`src/rtl/fifo_frame_reader.sv`:
```
// Reads a standard-mode (1-cycle latency) FIFO and emits header + FRAME_LEN data word frames on a valid/ready stream.
// Optional trailer checksum word: define FRAME_READER_CHECKSUM_EN.
module fifo_frame_reader #(
    parameter int          DATA_WIDTH = 32,
    parameter int          FRAME_LEN  = 256,
    parameter logic [15:0] HEADER_TAG = 16'hA5A5
) (
    input  logic                  CLK,
    input  logic                  RESET,
    input  logic                  ENABLE,
    input  logic                  FIFO_EMPTY,
    output logic                  FIFO_RE,
    input  logic [DATA_WIDTH-1:0] FIFO_Q,
    output logic [DATA_WIDTH-1:0] M_DATA,
    output logic                  M_VALID,
    input  logic                  M_READY,
    output logic                  M_LAST,
    output logic                  BUSY,
    output logic [15:0]           FRAME_SEQ
);

    typedef enum logic [1:0] {S_IDLE, S_HDR, S_BODY, S_TRL} state_t;

    localparam logic [15:0] LEN      = 16'(FRAME_LEN);
    localparam logic [15:0] LAST_IDX = 16'(FRAME_LEN - 1);

    state_t                state_q, state_d;
    logic [15:0]           seq_q, seq_d;
    logic [15:0]           req_q, req_d;
    logic [15:0]           sent_q, sent_d;
    logic [1:0]            occ_q, occ_d;
    logic                  inflight_q;
    logic [DATA_WIDTH-1:0] buf0_q, buf0_d;
    logic [DATA_WIDTH-1:0] buf1_q, buf1_d;
    logic                  pop;
`ifdef FRAME_READER_CHECKSUM_EN
    logic [DATA_WIDTH-1:0] chk_q, chk_d;
`endif

    // Frame sequencing, stream outputs and read request generation.
    // NOTE: every output and next-state value is defaulted first so no path through the case can infer a latch.
    always_comb begin
        state_d = state_q;
        seq_d   = seq_q;
        req_d   = req_q;
        sent_d  = sent_q;
        M_DATA  = '0;
        M_VALID = 1'b0;
        M_LAST  = 1'b0;
        FIFO_RE = 1'b0;
`ifdef FRAME_READER_CHECKSUM_EN
        chk_d   = chk_q;
`endif
        case (state_q)
            S_IDLE: begin
                if (ENABLE) state_d = S_HDR;
            end
            S_HDR: begin
                M_DATA  = DATA_WIDTH'({HEADER_TAG, seq_q});
                M_VALID = 1'b1;
`ifdef FRAME_READER_CHECKSUM_EN
                chk_d   = '0;
`endif
                if (M_READY) begin
                    state_d = S_BODY;
                    req_d   = '0;
                    sent_d  = '0;
                end
            end
            S_BODY: begin
                M_DATA  = buf0_q;
                M_VALID = (occ_q != 2'd0);
`ifndef FRAME_READER_CHECKSUM_EN
                M_LAST  = M_VALID && (sent_q == LAST_IDX);
`endif
                // Words already buffered plus the one arriving next cycle may never exceed the two slots.
                FIFO_RE = !FIFO_EMPTY && (req_q < LEN) &&
                          (({1'b0, occ_q} + {2'b00, inflight_q}) < 3'd2);
                if (FIFO_RE) req_d = req_q + 16'd1;
                if (M_VALID && M_READY) begin
                    sent_d = sent_q + 16'd1;
`ifdef FRAME_READER_CHECKSUM_EN
                    chk_d  = chk_q ^ buf0_q;
                    if (sent_q == LAST_IDX) state_d = S_TRL;
`else
                    if (sent_q == LAST_IDX) begin
                        seq_d   = seq_q + 16'd1;
                        state_d = S_IDLE;
                    end
`endif
                end
            end
`ifdef FRAME_READER_CHECKSUM_EN
            S_TRL: begin
                M_DATA  = chk_q;
                M_VALID = 1'b1;
                M_LAST  = 1'b1;
                if (M_READY) begin
                    seq_d   = seq_q + 16'd1;
                    state_d = S_IDLE;
                end
            end
`endif
            default: state_d = S_IDLE;
        endcase
    end

    // Two-entry skid buffer: buf0 is the head; a word read last cycle is captured this cycle.
    assign pop = (state_q == S_BODY) && (occ_q != 2'd0) && M_READY;

    always_comb begin
        buf0_d = buf0_q;
        buf1_d = buf1_q;
        occ_d  = occ_q;
        case ({inflight_q, pop})
            2'b10: begin
                if (occ_q == 2'd0) buf0_d = FIFO_Q;
                else               buf1_d = FIFO_Q;
                occ_d = occ_q + 2'd1;
            end
            2'b01: begin
                buf0_d = buf1_q;
                occ_d  = occ_q - 2'd1;
            end
            2'b11: begin
                if (occ_q == 2'd1) begin
                    buf0_d = FIFO_Q;
                end else begin
                    buf0_d = buf1_q;
                    buf1_d = FIFO_Q;
                end
            end
            default: ;
        endcase
    end

    // NOTE: sequential state uses non-blocking assignments so every register samples pre-edge values.
    always_ff @(posedge CLK) begin
        if (RESET) begin
            state_q    <= S_IDLE;
            seq_q      <= '0;
            req_q      <= '0;
            sent_q     <= '0;
            occ_q      <= '0;
            inflight_q <= 1'b0;
`ifdef FRAME_READER_CHECKSUM_EN
            chk_q      <= '0;
`endif
        end else begin
            state_q    <= state_d;
            seq_q      <= seq_d;
            req_q      <= req_d;
            sent_q     <= sent_d;
            occ_q      <= occ_d;
            inflight_q <= FIFO_RE;
`ifdef FRAME_READER_CHECKSUM_EN
            chk_q      <= chk_d;
`endif
        end
    end

    // NOTE: buffer storage is not reset; occupancy qualifies it and M_DATA is forced to zero outside frames.
    always_ff @(posedge CLK) begin
        buf0_q <= buf0_d;
        buf1_q <= buf1_d;
    end

    assign BUSY      = (state_q != S_IDLE);
    assign FRAME_SEQ = seq_q;

endmodule

```
`config.mk`:
```
export PLATFORM = asap7
export DESIGN_NAME = fifo_frame_reader
export DESIGN_NICKNAME = d
export VERILOG_FILES = /design/src/rtl/fifo_frame_reader.sv
export SDC_FILE = /design/constraint.sdc
export NUM_CORES = 1
export LEC_CHECK = 0
export ABC_AREA = 1
export BUFFER_PORTS_ARGS = -buffer_cell BUFx2_ASAP7_75t_R
export CORE_UTILIZATION = 40
export CORNER = BC
export CTS_CLUSTER_SIZE = 8
export DETAILED_ROUTE_END_ITERATION = 6
export PLACE_DENSITY = 0.65
export RECOVER_POWER = 50
export SYNTH_ARGS = -nofsm -noshare
export SYNTH_HDL_FRONTEND = slang
export SYNTH_SLANG_ARGS = --single-unit
```
`constraint.sdc`:
```
# times in ps, capacitances in fF
create_clock -name CLK -period 225 [get_ports CLK]
set_clock_uncertainty 10 [all_clocks]
set_input_delay 11.25 -clock CLK [delete_from_list [all_inputs] [get_ports CLK]]
set_output_delay 11.25 -clock CLK [all_outputs]
set_load 1 [all_outputs]
```
# --- Yosys cells after proc, flatten, opt, wreduce, memory -nomap -nowiden ---
# Index checks and enable logic that the tools add are counted.
classes:
  add_sub_neg: 6
  magnitude_cmp: 2
  eq_ne: 15
  n_mux: 21
  reduce_logical: 21
ops:
  columns: ["op", "n"]
  rows:
  - ["2-to-1 mux 32 bit", 4]
  - ["one-hot mux 32 bit (2 select lines)", 2]
  - ["one-hot mux 32 bit (3 select lines)", 1]
  - ["one-hot mux 16 bit (2 select lines)", 2]
  - ["adder 16 x 1 -> 16 bit (second input constant)", 3]
  - ["2-to-1 mux 16 bit", 3]
  - ["equality test 16 x 8 -> 1 bit (second input constant)", 1]
  - ["< comparator 16 x 9 -> 1 bit (second input constant)", 1]
  - ["inequality test 2 bit (second input constant)", 8]
  - ["AND reduction 3 bit", 4]
  - ["nonzero test 2 bit", 5]
  - ["2-to-1 mux 2 bit", 4]
  - ["equality test 2 x 1 -> 1 bit (second input constant)", 3]
  - ["equality test 2 bit (second input constant)", 3]
  - ["logical AND 1 bit", 6]
  - ["one-hot mux 2 bit (3 select lines)", 1]
  - ["zero test 2 bit", 2]
  - ["one-hot mux 2 bit (2 select lines)", 1]
  - ["AND reduction 4 bit", 1]
  - ["adder 2 x 1 -> 3 bit", 1]
  - ["< comparator 3 x 2 -> 1 bit (second input constant)", 1]
  - ["nonzero test 3 bit", 1]
  - ["adder 2 x 1 -> 2 bit (second input constant)", 1]
  - ["2-to-1 mux 1 bit", 2]
  - ["4 further kinds", 4]
totals:
  ff_bits: 117
  output_inout_bits: 52
  wordCells: 73

# --- Logic depth before layout (Yosys ltp) ---
# Gate-level depths: netlist of run 1.
depth:
  word_depth: 6
  ltp_mapped: 9

# --- Worst setup path after synthesis of run 1 ---
# No wires, ideal clock.
synth_path:
  path_type: "register to register"
  startpoint: "register state_q[1]"
  endpoint: "register req_q[15]"
  setup_ps: 15.3
  t_arrival_ps: 191.1
  t_required_ps: 199.7
  slack_ps: 8.7
  stages_incl_launch_ff: 7
  path_cell_list: "DFFHQNx1 NOR2x2 AND4x1 AOI21x1 NOR2x2 INVx5 AND3x2"
synth_via:
  elab_chain_len: 3
  word_cells_on_any_way: 7
synth_rtl:
  columns: ["element", "line", "rtl"]
  rows:
  - ["from (decl)", "27", "state_t state_q, state_d;"]
  - ["from (signal assigned)", "150", "state_q <= state_d;"]
  - ["equality test 2 bit / equality test 2 x 1 -> 1 bit (equally long branches)", "54", "case (state_q)"]
  - ["inequality test 2 bit (no source line) / nonzero test 2 bit (equally long branches)", null, null]
  - ["AND reduction 3 bit (no source line)", null, null]
  - ["to (signal assigned)", "152", "req_q <= req_d;"]
  - ["to (decl)", "29", "logic [15:0] req_q, req_d;"]
# Parallel ways exist; a longest one is shown, timed or not.
# A chain may end at the register's enable or synchronous reset.

# --- Worst setup path after layout of run 1 ---
layout_path:
  startpoint: "register state_q[0]"
  endpoint: "output port FIFO_RE"
layout_via:
  elab_chain_len: 2
layout_rtl:
  columns: ["element", "line", "rtl"]
  rows:
  - ["equality test 2 bit", "54", null]
  - ["2-to-1 mux 1 bit", "54", null]
  - ["to (decl)", "12", "output logic FIFO_RE,"]
# Every way passes these cells.

==> results of run 1 <==
[sequential cells by signal, indices dropped and copies added, names as in the netlist]
| name | count |
|---|---|
| buf0_q | 32 |
| buf1_q | 32 |
| occ_q | 2 |
| inflight_q | 1 |
| req_q | 16 |
| sent_q | 16 |
| state_q | 2 |
| FRAME_SEQ | 16 |
[synthesized netlist by cell type]
library cell,n,area share (%)
INVx1,130,6.2
DFFHQNx1,117,37
NAND2x1,99,9.4
NOR2x1,97,9.2
AO21x1,47,4.5
OA21x2,44,4.9
AOI22x1,32,5.1
AOI21x1,31,3.9
BUFx2,28,2.2
OAI21x1,25,3.2
AND3x1,16,1.5
OAI22x1,16,2.5
NAND3x1,10,1.7
AND2x2,8,0.76
XOR2x2,8,1.4
AND3x2,7,0.78
NOR3x1,6,1.0
BUFx3,5,0.48
BUFx6f,5,0.79
NOR2x2,5,0.79
OA211x2,4,0.51
AND4x1,3,0.33
NAND2x2,3,0.48
INVx2,2,0.13
OR2x2,2,0.19
OR4x1,2,0.22
AND5x1,1,0.13
AO21x2,1,0.11
AOI211x1,1,0.19
INVx3,1,0.079
INVx5,1,0.11
[logic make-up (layout without fill, tap and decap cells)]
family | Yosys count | in the layout | share of synthesized area, %
AOI/OAI and AO/OA | 201 | 201 | 24.88
xor gates and xnor gates | 8 | 8 | 1.395
buffers and inverters | 172 | 444 | 9.989
DFF | 117 | 117 | 37.10
and+or+nand+nor | 259 | 259 | 26.64
[area by class of cell]
| cell class | instances | share of cell area (%) |
|---|---|---|
| Clock buffer | 22 | 3.991 |
| Tap cell | 110 | 2.653 |
| Sequential cell | 117 | 28.21 |
| Inverter | 134 | 4.967 |
| Clock inverter | 10 | 0.9645 |
| Multi-Input combinational cell | 468 | 40.44 |
| Timing Repair Buffer | 278 | 18.77 |
[through the flow]
stage / hold WS, ps / power, mW
finish: 1.313 / 2.327
global route: 0.09165 / 2.379
CTS: 0.008452 / 2.324
detailed placement: 27.66 / 1.260
global placement: 27.54 / 1.259
floorplan: 16.52 / 1.197
[worst min-delay path by stage]
stage                           from          to  slack, ps  depth (start not counted)
after floorplan               ENABLE  state_q[0]         17                          2
after global placement    buf0_q[20]  buf0_q[20]         28                          1
after detailed placement  buf0_q[27]  buf0_q[27]         28                          1
after CTS                      RESET    req_q[8]      0.008                          6
after global routing      FIFO_Q[29]  buf0_q[29]       0.09                          7
final                      FIFO_Q[0]   buf0_q[0]          1                          7
[critical path, cell delays in order, from the launching register on]
cell and delay [ps]:
DFFHQNx1 44, INVx3 11, NOR2x2 15, BUFx6f 15
AND4x1 24, NAND2x1 11, INVx1 8, BUFx3 13
[layer usage]
metal	track usage, %	up-vias
M7	0	-
M6	0	0
M5	2.401	2
M4	1.954	69
M3	15.56	285
M2	17.76	3718
M1	-	2933
[timing repair]
item | CTS | global route
gates resized for setup | 18 | 32
setup buffers | 11 | 4
hold endpoints to repair | 116 | 2
pin swaps | 1 | 30
gates cloned | 1 | 2
setup endpoints to repair | 35 | 89
hold buffers | 133 | 2
[power by group]
group	total, mW	internal [mW]	switching [mW]
Sequential	1.01	0.928	0.0794
Clock	1.03	0.638	0.387
Combinational	0.294	0.164	0.130
==> out/results.ini, run 1 <==
[outcome]
outcome = finished clean

[setup_path]
end_kind = output pin
worstPathMaxFanout = 4
rr_worst_depth = 10
critPathKind = register to output pin
endpoint = FIFO_RE
crit_required_ps = 204
start_kind = register
cp.arrival_ps = 203
r2r-start = state_q[0]
reg2reg_to = req_q[9]
critPathLaunch = state_q[0]
ff2ff_setup_slack_ps = 3

[floorplanning]
ios = 89
die_h_um = 17.16
core_area_sq_um = 224.5
start_util_pct = 40.95
die-area_sq_um = 294.5
die_x_um = 17.16
fp-row-count = 55

[synth]
netlist_instances = 757
syn_nets = 794
syn-cell-area_sq_um = 91.96
postSynthAreaPerCell_sq_um = 0.1215
yosysWarnings = 1
seq_area_frac_synth_pct = 37.10
synthDistinctLibCells = 31
ys_ff_latch = 117

[detailed_routing]
wl_per_cell_um = 1.654
drt-m2-wl_um = 779
dr_total_vias = 7007
wl_m3_um = 931
ant_nets = 0
drt_iter0_markers = 105
wl_m4_um = 120
wl_um = 1884
viasPerCell = 6.152
route.detailed.drc = 0
drt_first_pass_iters = 2

[sta]
fin_crit_sh_pct = 99.82
setup_slack_ps = 0.4011
worst_pin_slew_ps = 68.38
hold_viol = 0
fin_crit_ps = 224.6
setup_viol = 0
max_freq_mhz = 4452
fin_setup_tns_ps = 0
rsz0062_at_grt = yes
slew-limit-headroom_pct = 78.63
slew_viol_final = 0

[layout]
finish.utilization_pct = 53.86
nets = 1053
n_antenna_cell = 0
area_growth_pct = 31.51
multi_input_comb_area_sq_um = 48.90
final_cell_mix = 219 x BUFx2, 129 x INVx1, 117 x DFFHQNx1, 97 x NAND2x1, 97 x NOR2x1
layout-drive-gt1-share_pct = 38.87
final_common_cell = BUFx2
final_cells = 1139
fillers = 1142
register_area_sq_um = 34.12
finalInstanceArea_sq_um = 120.9

[grt]
overflow = 0
grt_pass1_wl_um = 3012
grt_max_degree = 45
grt_pass1_vias = 6659
track_usage_pct = 7.746

[pwr]
p_per_area_nw_per_um2 = 19240
p_leak_nw = 78.69
peakVddDrop_uv = 6827

[placed_design]
portBuffers = 88
place_inst = 954
place.gp.congestion = 0.5408
dp_worst_setup_slack_ps = 10.19
dpl-instance-area_sq_um = 102.0
place_hpwl_um = 1274

[cts]
cts_root_buf = BUFx4
clk_latency_ps = 62
cts.clk_slew.worst_paths_ps = 12
clkSinkCount = 117
numCtsBuffers = 17
h-tree-depth = 4
cts_tree = done
cts_max_path_buffers = 2

[hold_path]
min_path_type = primary input to register

[job]
drv_cap = 0

Note: power is estimated with default switching activity, not from simulation.
==> inputs of run 2 (changes only) <==
--- a/config.mk
+++ b/config.mk
@@ -6,7 +6,7 @@
 export NUM_CORES = 1
 export LEC_CHECK = 0
 export ABC_AREA = 1
-export BUFFER_PORTS_ARGS = -buffer_cell BUFx2_ASAP7_75t_R
+export BUFFER_PORTS_ARGS = -buffer_cell BUFx4_ASAP7_75t_R
 export CORE_UTILIZATION = 40
 export CORNER = BC
 export CTS_CLUSTER_SIZE = 8
==> run 2 against run 1 <==
  * The flow now finishes with violations (negative setup slack)
  * Worst hold slack gained 1.7 ps
  * Die area unchanged
  * Core utilization rose by 1.5 points
  * Flip-flop and latch count stayed put
  * Non-clock buffer count decreased by 16
  * Worst setup slack got worse by 3.2 ps
  * Cell area is 2.8% higher
  * Sequential share of layout area down 0.78 points
  * Sequential power hardly changed
==> out/results.ini, run 2 (synthesized netlist as in run 1, its figures left out) <==
[floorplanning]
fp-row-count = 55  ; unchanged
die-area_sq_um = 294.5  ; unchanged
ios = 89  ; unchanged
start_util_pct = 40.95  ; unchanged
die_x_um = 17.16  ; unchanged
core_area_sq_um = 224.5  ; unchanged
die_h_um = 17.16  ; unchanged

[setup_path]
critPathKind = register to output pin  ; unchanged
cp.arrival_ps = 207  ; was 203 ps
endpoint = M_DATA[6]  ; was FIFO_RE
r2r-start = state_q[1]  ; was state_q[0]
worstPathMaxFanout = 6  ; was 4
crit_required_ps = 204  ; about the same
start_kind = register  ; unchanged
rr_worst_depth = 9  ; was 10
critPathLaunch = state_q[1]  ; was state_q[0]
ff2ff_setup_slack_ps = 0.5  ; was 3 ps
reg2reg_to = sent_q[12]  ; was req_q[9]
end_kind = output pin  ; unchanged

[placed_design]
place_hpwl_um = 1250  ; was 1274 um
dpl-instance-area_sq_um = 104.9  ; was 102.0 sq um
dp_worst_setup_slack_ps = 9.196  ; was 10.19 ps
portBuffers = 88  ; unchanged
place_inst = 954  ; unchanged
place.gp.congestion = 0.5416  ; was 0.5408

[detailed_routing]
drt_first_pass_iters = 4  ; was 2
highest_layer = M5
route.detailed.drc = 0  ; unchanged
wl_um = 1909  ; was 1884 um
ant_nets = 0  ; unchanged
wl_per_cell_um = 1.700  ; was 1.654 um
drt_iter0_markers = 106  ; was 105
dr_total_vias = 6876  ; was 7007
wl_m4_um = 128  ; was 120 um
wl_m3_um = 925  ; was 931 um
viasPerCell = 6.123  ; was 6.152
drt-m2-wl_um = 800  ; was 779 um

[grt]
grt_pass1_wl_um = 3110  ; was 3012 um
grt_pass1_vias = 6732  ; was 6659
overflow = 0  ; unchanged
grt_max_degree = 36  ; was 45
track_usage_pct = 7.977  ; was 7.746%

[pwr]
clkPwrFrac_pct = 45.0  ; was 44.1%
power.switching_uw = 620.5  ; was 596.8 uW
swShare_pct = 25.78  ; was 25.65%
power_frac_seq_pct = 41.8  ; was 43.3%
p_leak_nw = 83.37  ; was 78.69 nW
p_int_mw = 1.786  ; was 1.730 mW
peakVddDrop_uv = 6693  ; was 6827 uV
power_frac_comb_pct = 13.1  ; was 12.6%
p_per_area_nw_per_um2 = 19350  ; was 19240 nW/um^2

[layout]
final_common_cell = INVx1  ; was BUFx2
final_cells = 1123  ; was 1139
area_growth_pct = 35.25  ; was 31.51%
layout-drive-gt1-share_pct = 38.20  ; was 38.87%
finish.utilization_pct = 55.39  ; was 53.86%
n_antenna_cell = 0  ; unchanged
finalInstanceArea_sq_um = 124.4  ; was 120.9 sq um
largestRegisters = buf0_q (32), buf1_q (32)  ; unchanged
fillers = 1189  ; was 1142
final_cell_mix = 128 x INVx1, 117 x DFFHQNx1, 110 x BUFx2, 97 x NOR2x1, 96 x NAND2x1  ; was 219 x BUFx2, 129 x INVx1, 117 x DFFHQNx1, 97 x NAND2x1, 97 x NOR2x1
nets = 1037  ; was 1053

[sta]
rsz0062_at_grt = yes  ; unchanged
worst_pin_slew_ps = 105.5  ; was 68.38 ps
setup_slack_ps = -2.779  ; was 0.4011 ps
setup_viol = 14  ; was 0
hold_viol = 0  ; unchanged
fin_crit_ps = 227.8  ; was 224.6 ps
max_freq_mhz = 4390  ; was 4452 MHz
fin_crit_sh_pct = 101.2  ; was 99.82%
slew_viol_final = 0  ; unchanged
slew-limit-headroom_pct = 67.05  ; was 78.63%

[outcome]
outcome = complete, but fails checks  ; was finished clean
violations = negative setup slack

[cts]
clkSinkCount = 117  ; unchanged
cts_max_path_buffers = 2  ; unchanged
h-tree-depth = 4  ; unchanged
numCtsBuffers = 17  ; unchanged
cts.clk_slew.worst_paths_ps = 12  ; about the same
clk_latency_ps = 61  ; was 62 ps
cts_root_buf = BUFx4  ; unchanged
cts_tree = done  ; unchanged

[hold_path]
min_path_type = primary input to register  ; unchanged

[job]
drv_cap = 0  ; unchanged

[run 2: worst max-delay path: stages, from the launching register on]
cell      delay [ps]
DFFHQNx1          44
BUFx3             20
NAND2x2           15
BUFx3             19
BUFx12f           14
OAI22x1            9
BUFx4             20
[run 2: power by group through the flow]
stage	sequential [mW]	clock [mW]	combinational [mW]
floorplan	1.02	0	0.176
CTS	1.01	1.09	0.308
detailed placement	1.03	0	0.248
finish	1.01	1.08	0.316
global placement	1.03	0	0.247
global route	1.01	1.12	0.331
[run 2: layout make-up]
| type | instances | area [sq um] | area share [%] |
|---|---|---|---|
| multi-input cells | 468 | 49.09 | 39.47 |
| flip-flops and latches | 117 | 34.12 | 27.43 |
| repair buffers | 262 | 24.93 | 20.05 |
| inverters | 134 | 6.036 | 4.853 |
| clock buffers | 22 | 5.030 | 4.045 |
| well taps | 110 | 3.208 | 2.579 |
| clock inverters | 10 | 1.954 | 1.571 |
[run 2: per-layer routing]
layer	up-vias	global-route usage, %
M1	2900	-
M2	3638	18.61
M3	276	15.70
M4	62	2.335
M5	0	2.211
M6	0	0
M7	-	0
[run 2: worst min path at each step]
stage,slack (ps),depth (start not counted),endpoint,start
2_1_floorplan,17,2,state_q[0],ENABLE
3_3_place_gp,28,1,buf0_q[17],buf0_q[17]
3_5_place_dp,28,1,buf0_q[14],buf0_q[14]
4_1_cts,2,7,buf1_q[30],FIFO_Q[30]
5_1_grt,3,7,buf1_q[6],FIFO_Q[6]
6_report,3,6,req_q[8],RESET
[run 2: per-stage QoR]
stage	setup TNS (ps)	hold slack, ps	total power, mW
after floorplan	0	16.52	1.197
after global placement	0	27.57	1.279
after detailed placement	0	27.60	1.279
after CTS	-8.290	2.471	2.409
after global routing	-295.8	3.140	2.464
final	-17.79	3.039	2.407
[run 2: what timing repair did]
action,in CTS,in global routing
pin swaps,5,9
hold buffers,110,0
gates resized for setup,28,19
cloned,4,2
hold endpoints to repair,99,0
endpoints found under the setup margin,35,92
setup buffers,14,8
==> inputs of run 3 (changes only) <==
==> constraint.sdc (replaced) <==
# times in ps, capacitances in fF
create_clock -name CLK -period 225 [get_ports CLK]
set_clock_uncertainty 10 [all_clocks]
set_input_delay 22.5 -clock CLK [delete_from_list [all_inputs] [get_ports CLK]]
set_output_delay 22.5 -clock CLK [all_outputs]
set_load 1 [all_outputs]
==> run 3 against run 2 <==
  * The flow still finishes with violations (negative setup slack)
  * Sequential share of layout area increased by 0.40 points
  * Register-to-register slack hardly changed
  * Via count rose by 0.60%
  * Wire length grew 3.8%
  * Flip-flop and latch count did not move
  * Global-route usage fell by 0.13 points
  * Critical path type unchanged
  * Die area unchanged
==> out/results.ini, run 3 (synthesized netlist as in run 1, its figures left out) <==
[outcome]
outcome = complete, but fails checks  ; unchanged
violations = negative setup slack  ; unchanged

[detailed_routing]
ant_nets = 0  ; unchanged
wl_um = 1981  ; was 1909 um
drt_first_pass_iters = 3  ; was 4
drt-m2-wl_um = 836  ; was 800 um
route.detailed.drc = 0  ; unchanged
wl_m3_um = 950  ; was 925 um
viasPerCell = 6.248  ; was 6.123
wl_per_cell_um = 1.790  ; was 1.700 um
wl_m4_um = 137  ; was 128 um
drt_iter0_markers = 51  ; was 106
dr_total_vias = 6917  ; was 6876

[layout]
nets = 1021  ; was 1037
n_antenna_cell = 0  ; unchanged
largestRegisters = buf0_q (32), buf1_q (32)  ; unchanged
final_common_cell = INVx1  ; unchanged
layout-drive-gt1-share_pct = 37.41  ; was 38.20%
area_growth_pct = 33.44  ; was 35.25%
final_cell_mix = 129 x INVx1, 115 x DFFHQNx1, 96 x NOR2x1, 95 x NAND2x1, 79 x BUFx2  ; was 128 x INVx1, 117 x DFFHQNx1, 110 x BUFx2, 97 x NOR2x1, 96 x NAND2x1
final_cells = 1107  ; was 1123
fillers = 1142  ; was 1189

[sta]
worst_pin_slew_ps = 69.61  ; was 105.5 ps
setup_viol = 35  ; was 14
slew-limit-headroom_pct = 78.25  ; was 67.05%
holdWs_ps = 4.850  ; was 3.039 ps
slew_viol_final = 0  ; unchanged
fin_setup_tns_ps = -286.9  ; was -17.79 ps
fin_crit_sh_pct = 105.8  ; was 101.2%
fin_crit_ps = 238.1  ; was 227.8 ps
max_freq_mhz = 4200  ; was 4390 MHz
rsz0062_at_grt = yes  ; unchanged
setup_slack_ps = -13.08  ; was -2.779 ps
hold_viol = 0  ; unchanged

[placed_design]
place_inst = 955  ; was 954
portBuffers = 88  ; unchanged
place.gp.congestion = 0.5380  ; was 0.5416
place_hpwl_um = 1262  ; was 1250 um

[cts]
h-tree-depth = 4  ; unchanged
clkSinkCount = 117  ; unchanged
numCtsBuffers = 17  ; unchanged
cts_tree = done  ; unchanged
cts_max_path_buffers = 2  ; unchanged
cts_root_buf = BUFx4  ; unchanged
cts.clk_slew.worst_paths_ps = 15  ; was 12 ps
clk_latency_ps = 62  ; was 61 ps

[setup_path]
critPathKind = register to output pin  ; unchanged
crit_required_ps = 193  ; was 204 ps
start_kind = register  ; unchanged
cp_slowest_cell = DFFHQNx1  ; unchanged
slowest_delay_ps = 43  ; was 44 ps
worstPathMaxFanout = 7  ; was 6
path_cells = INVx3 -> NOR2x2 -> NAND2x2 -> INVx1 -> NAND3x1 -> INVx2 -> BUFx6f  ; was BUFx3 -> NAND2x2 -> BUFx3 -> BUFx12f -> OAI22x1 -> BUFx4
cp.arrival_ps = 206  ; was 207 ps
end_kind = output pin  ; unchanged

[floorplanning]
ios = 89  ; unchanged
die-area_sq_um = 294.5  ; unchanged
fp-row-count = 55  ; unchanged
die_x_um = 17.16  ; unchanged
start_util_pct = 40.95  ; unchanged
die_h_um = 17.16  ; unchanged
core_area_sq_um = 224.5  ; unchanged

[hold_path]
min_path_type = primary input to register  ; unchanged

[pwr]
p_leak_nw = 84.67  ; was 83.37 nW
p_per_area_nw_per_um2 = 18250  ; was 19350 nW/um^2
peakVddDrop_uv = 5839  ; was 6693 uV
finalPower_mw = 2.239  ; was 2.407 mW

[grt]
grt_pass1_vias = 6377  ; was 6732
overflow = 0  ; unchanged
grt_max_degree = 35  ; was 36
track_usage_pct = 7.844  ; was 7.977%
grt_pass1_wl_um = 3029  ; was 3110 um

[job]
drv_cap = 0  ; unchanged

run 3: cell count changes in the layout (fill, tap and decap cells not counted), moves of 3 or more:
cell and delta:
BUFx2 -31, BUFx4f +12, BUFx6f +11, BUFx4 -9, INVx5 +6, BUFx12f +5
BUFx24 -4, CKINVDCx5p33 -3
run 3: worst paths after layout:
kind / start / end / slack (ps) / cells after the start
worst max register to register: state_q[0] / req_q[13] / 2 / 10
worst min-delay path: FIFO_Q[26] / buf1_q[26] / 5 / 6
worst max-delay path: state_q[0] / M_LAST / -13 / 7
worst min register to register: buf0_q[27] / buf0_q[27] / 28 / 1
run 3: layout make-up:
type,instances,area (sq um),share of cell area [%]
repair buffers,246,25.18,20.52
clock inverters,12,1.166,0.9506
flip-flops and latches,117,34.15,27.83
multi-input cells,468,49.08,40.00
clock buffers,20,3.907,3.184
inverters,134,6.022,4.907
well taps,110,3.208,2.614
run 3: layer usage:
metal | track usage (%) | vias up | share of wire, %
M1 | - | 2869 | -
M2 | 18.70 | 3692 | 42
M3 | 15.27 | 289 | 48
M4 | 1.941 | 65 | 6.9
M5 | 2.320 | 2 | 2.8
M6 | 0 | 0 | 0
M7 | 0 | - | 0
run 3: repair_timing:
action                                  4_1_cts  5_1_grt
hold endpoints to repair                     93        1
hold buffers                                 71        1
setup buffers                                17       16
pin swaps                                     4       30
cloned                                        6       10
endpoints found under the setup margin       35       90
resized for setup                            55       36
run 3: report_power, final:
group | total, mW | switching [mW] | internal [mW]
clock | 0.911 | 0.389 | 0.522
sequential | 1.01 | 0.0798 | 0.928
combinational | 0.320 | 0.134 | 0.186
run 3: metrics by stage:
stage / setup slack, ps / utilization [%] / area, sq um
global placement: 14.65 / 46.64 / 104.7
global route: -23.61 / 54.65 / 122.7
finish: -13.08 / 54.65 / 122.7
detailed placement: 12.15 / 46.64 / 104.7
floorplan: 8.694 / - / 91.96
CTS: -17.78 / 52.92 / 118.8
run 3: worst max-delay path: cells and delay by family, from the launching register on:
family | cells | cell delay (ps)
buffers and inverters | 4 | 51
AND/OR/NAND/NOR | 3 | 47
flip-flops | 1 | 43
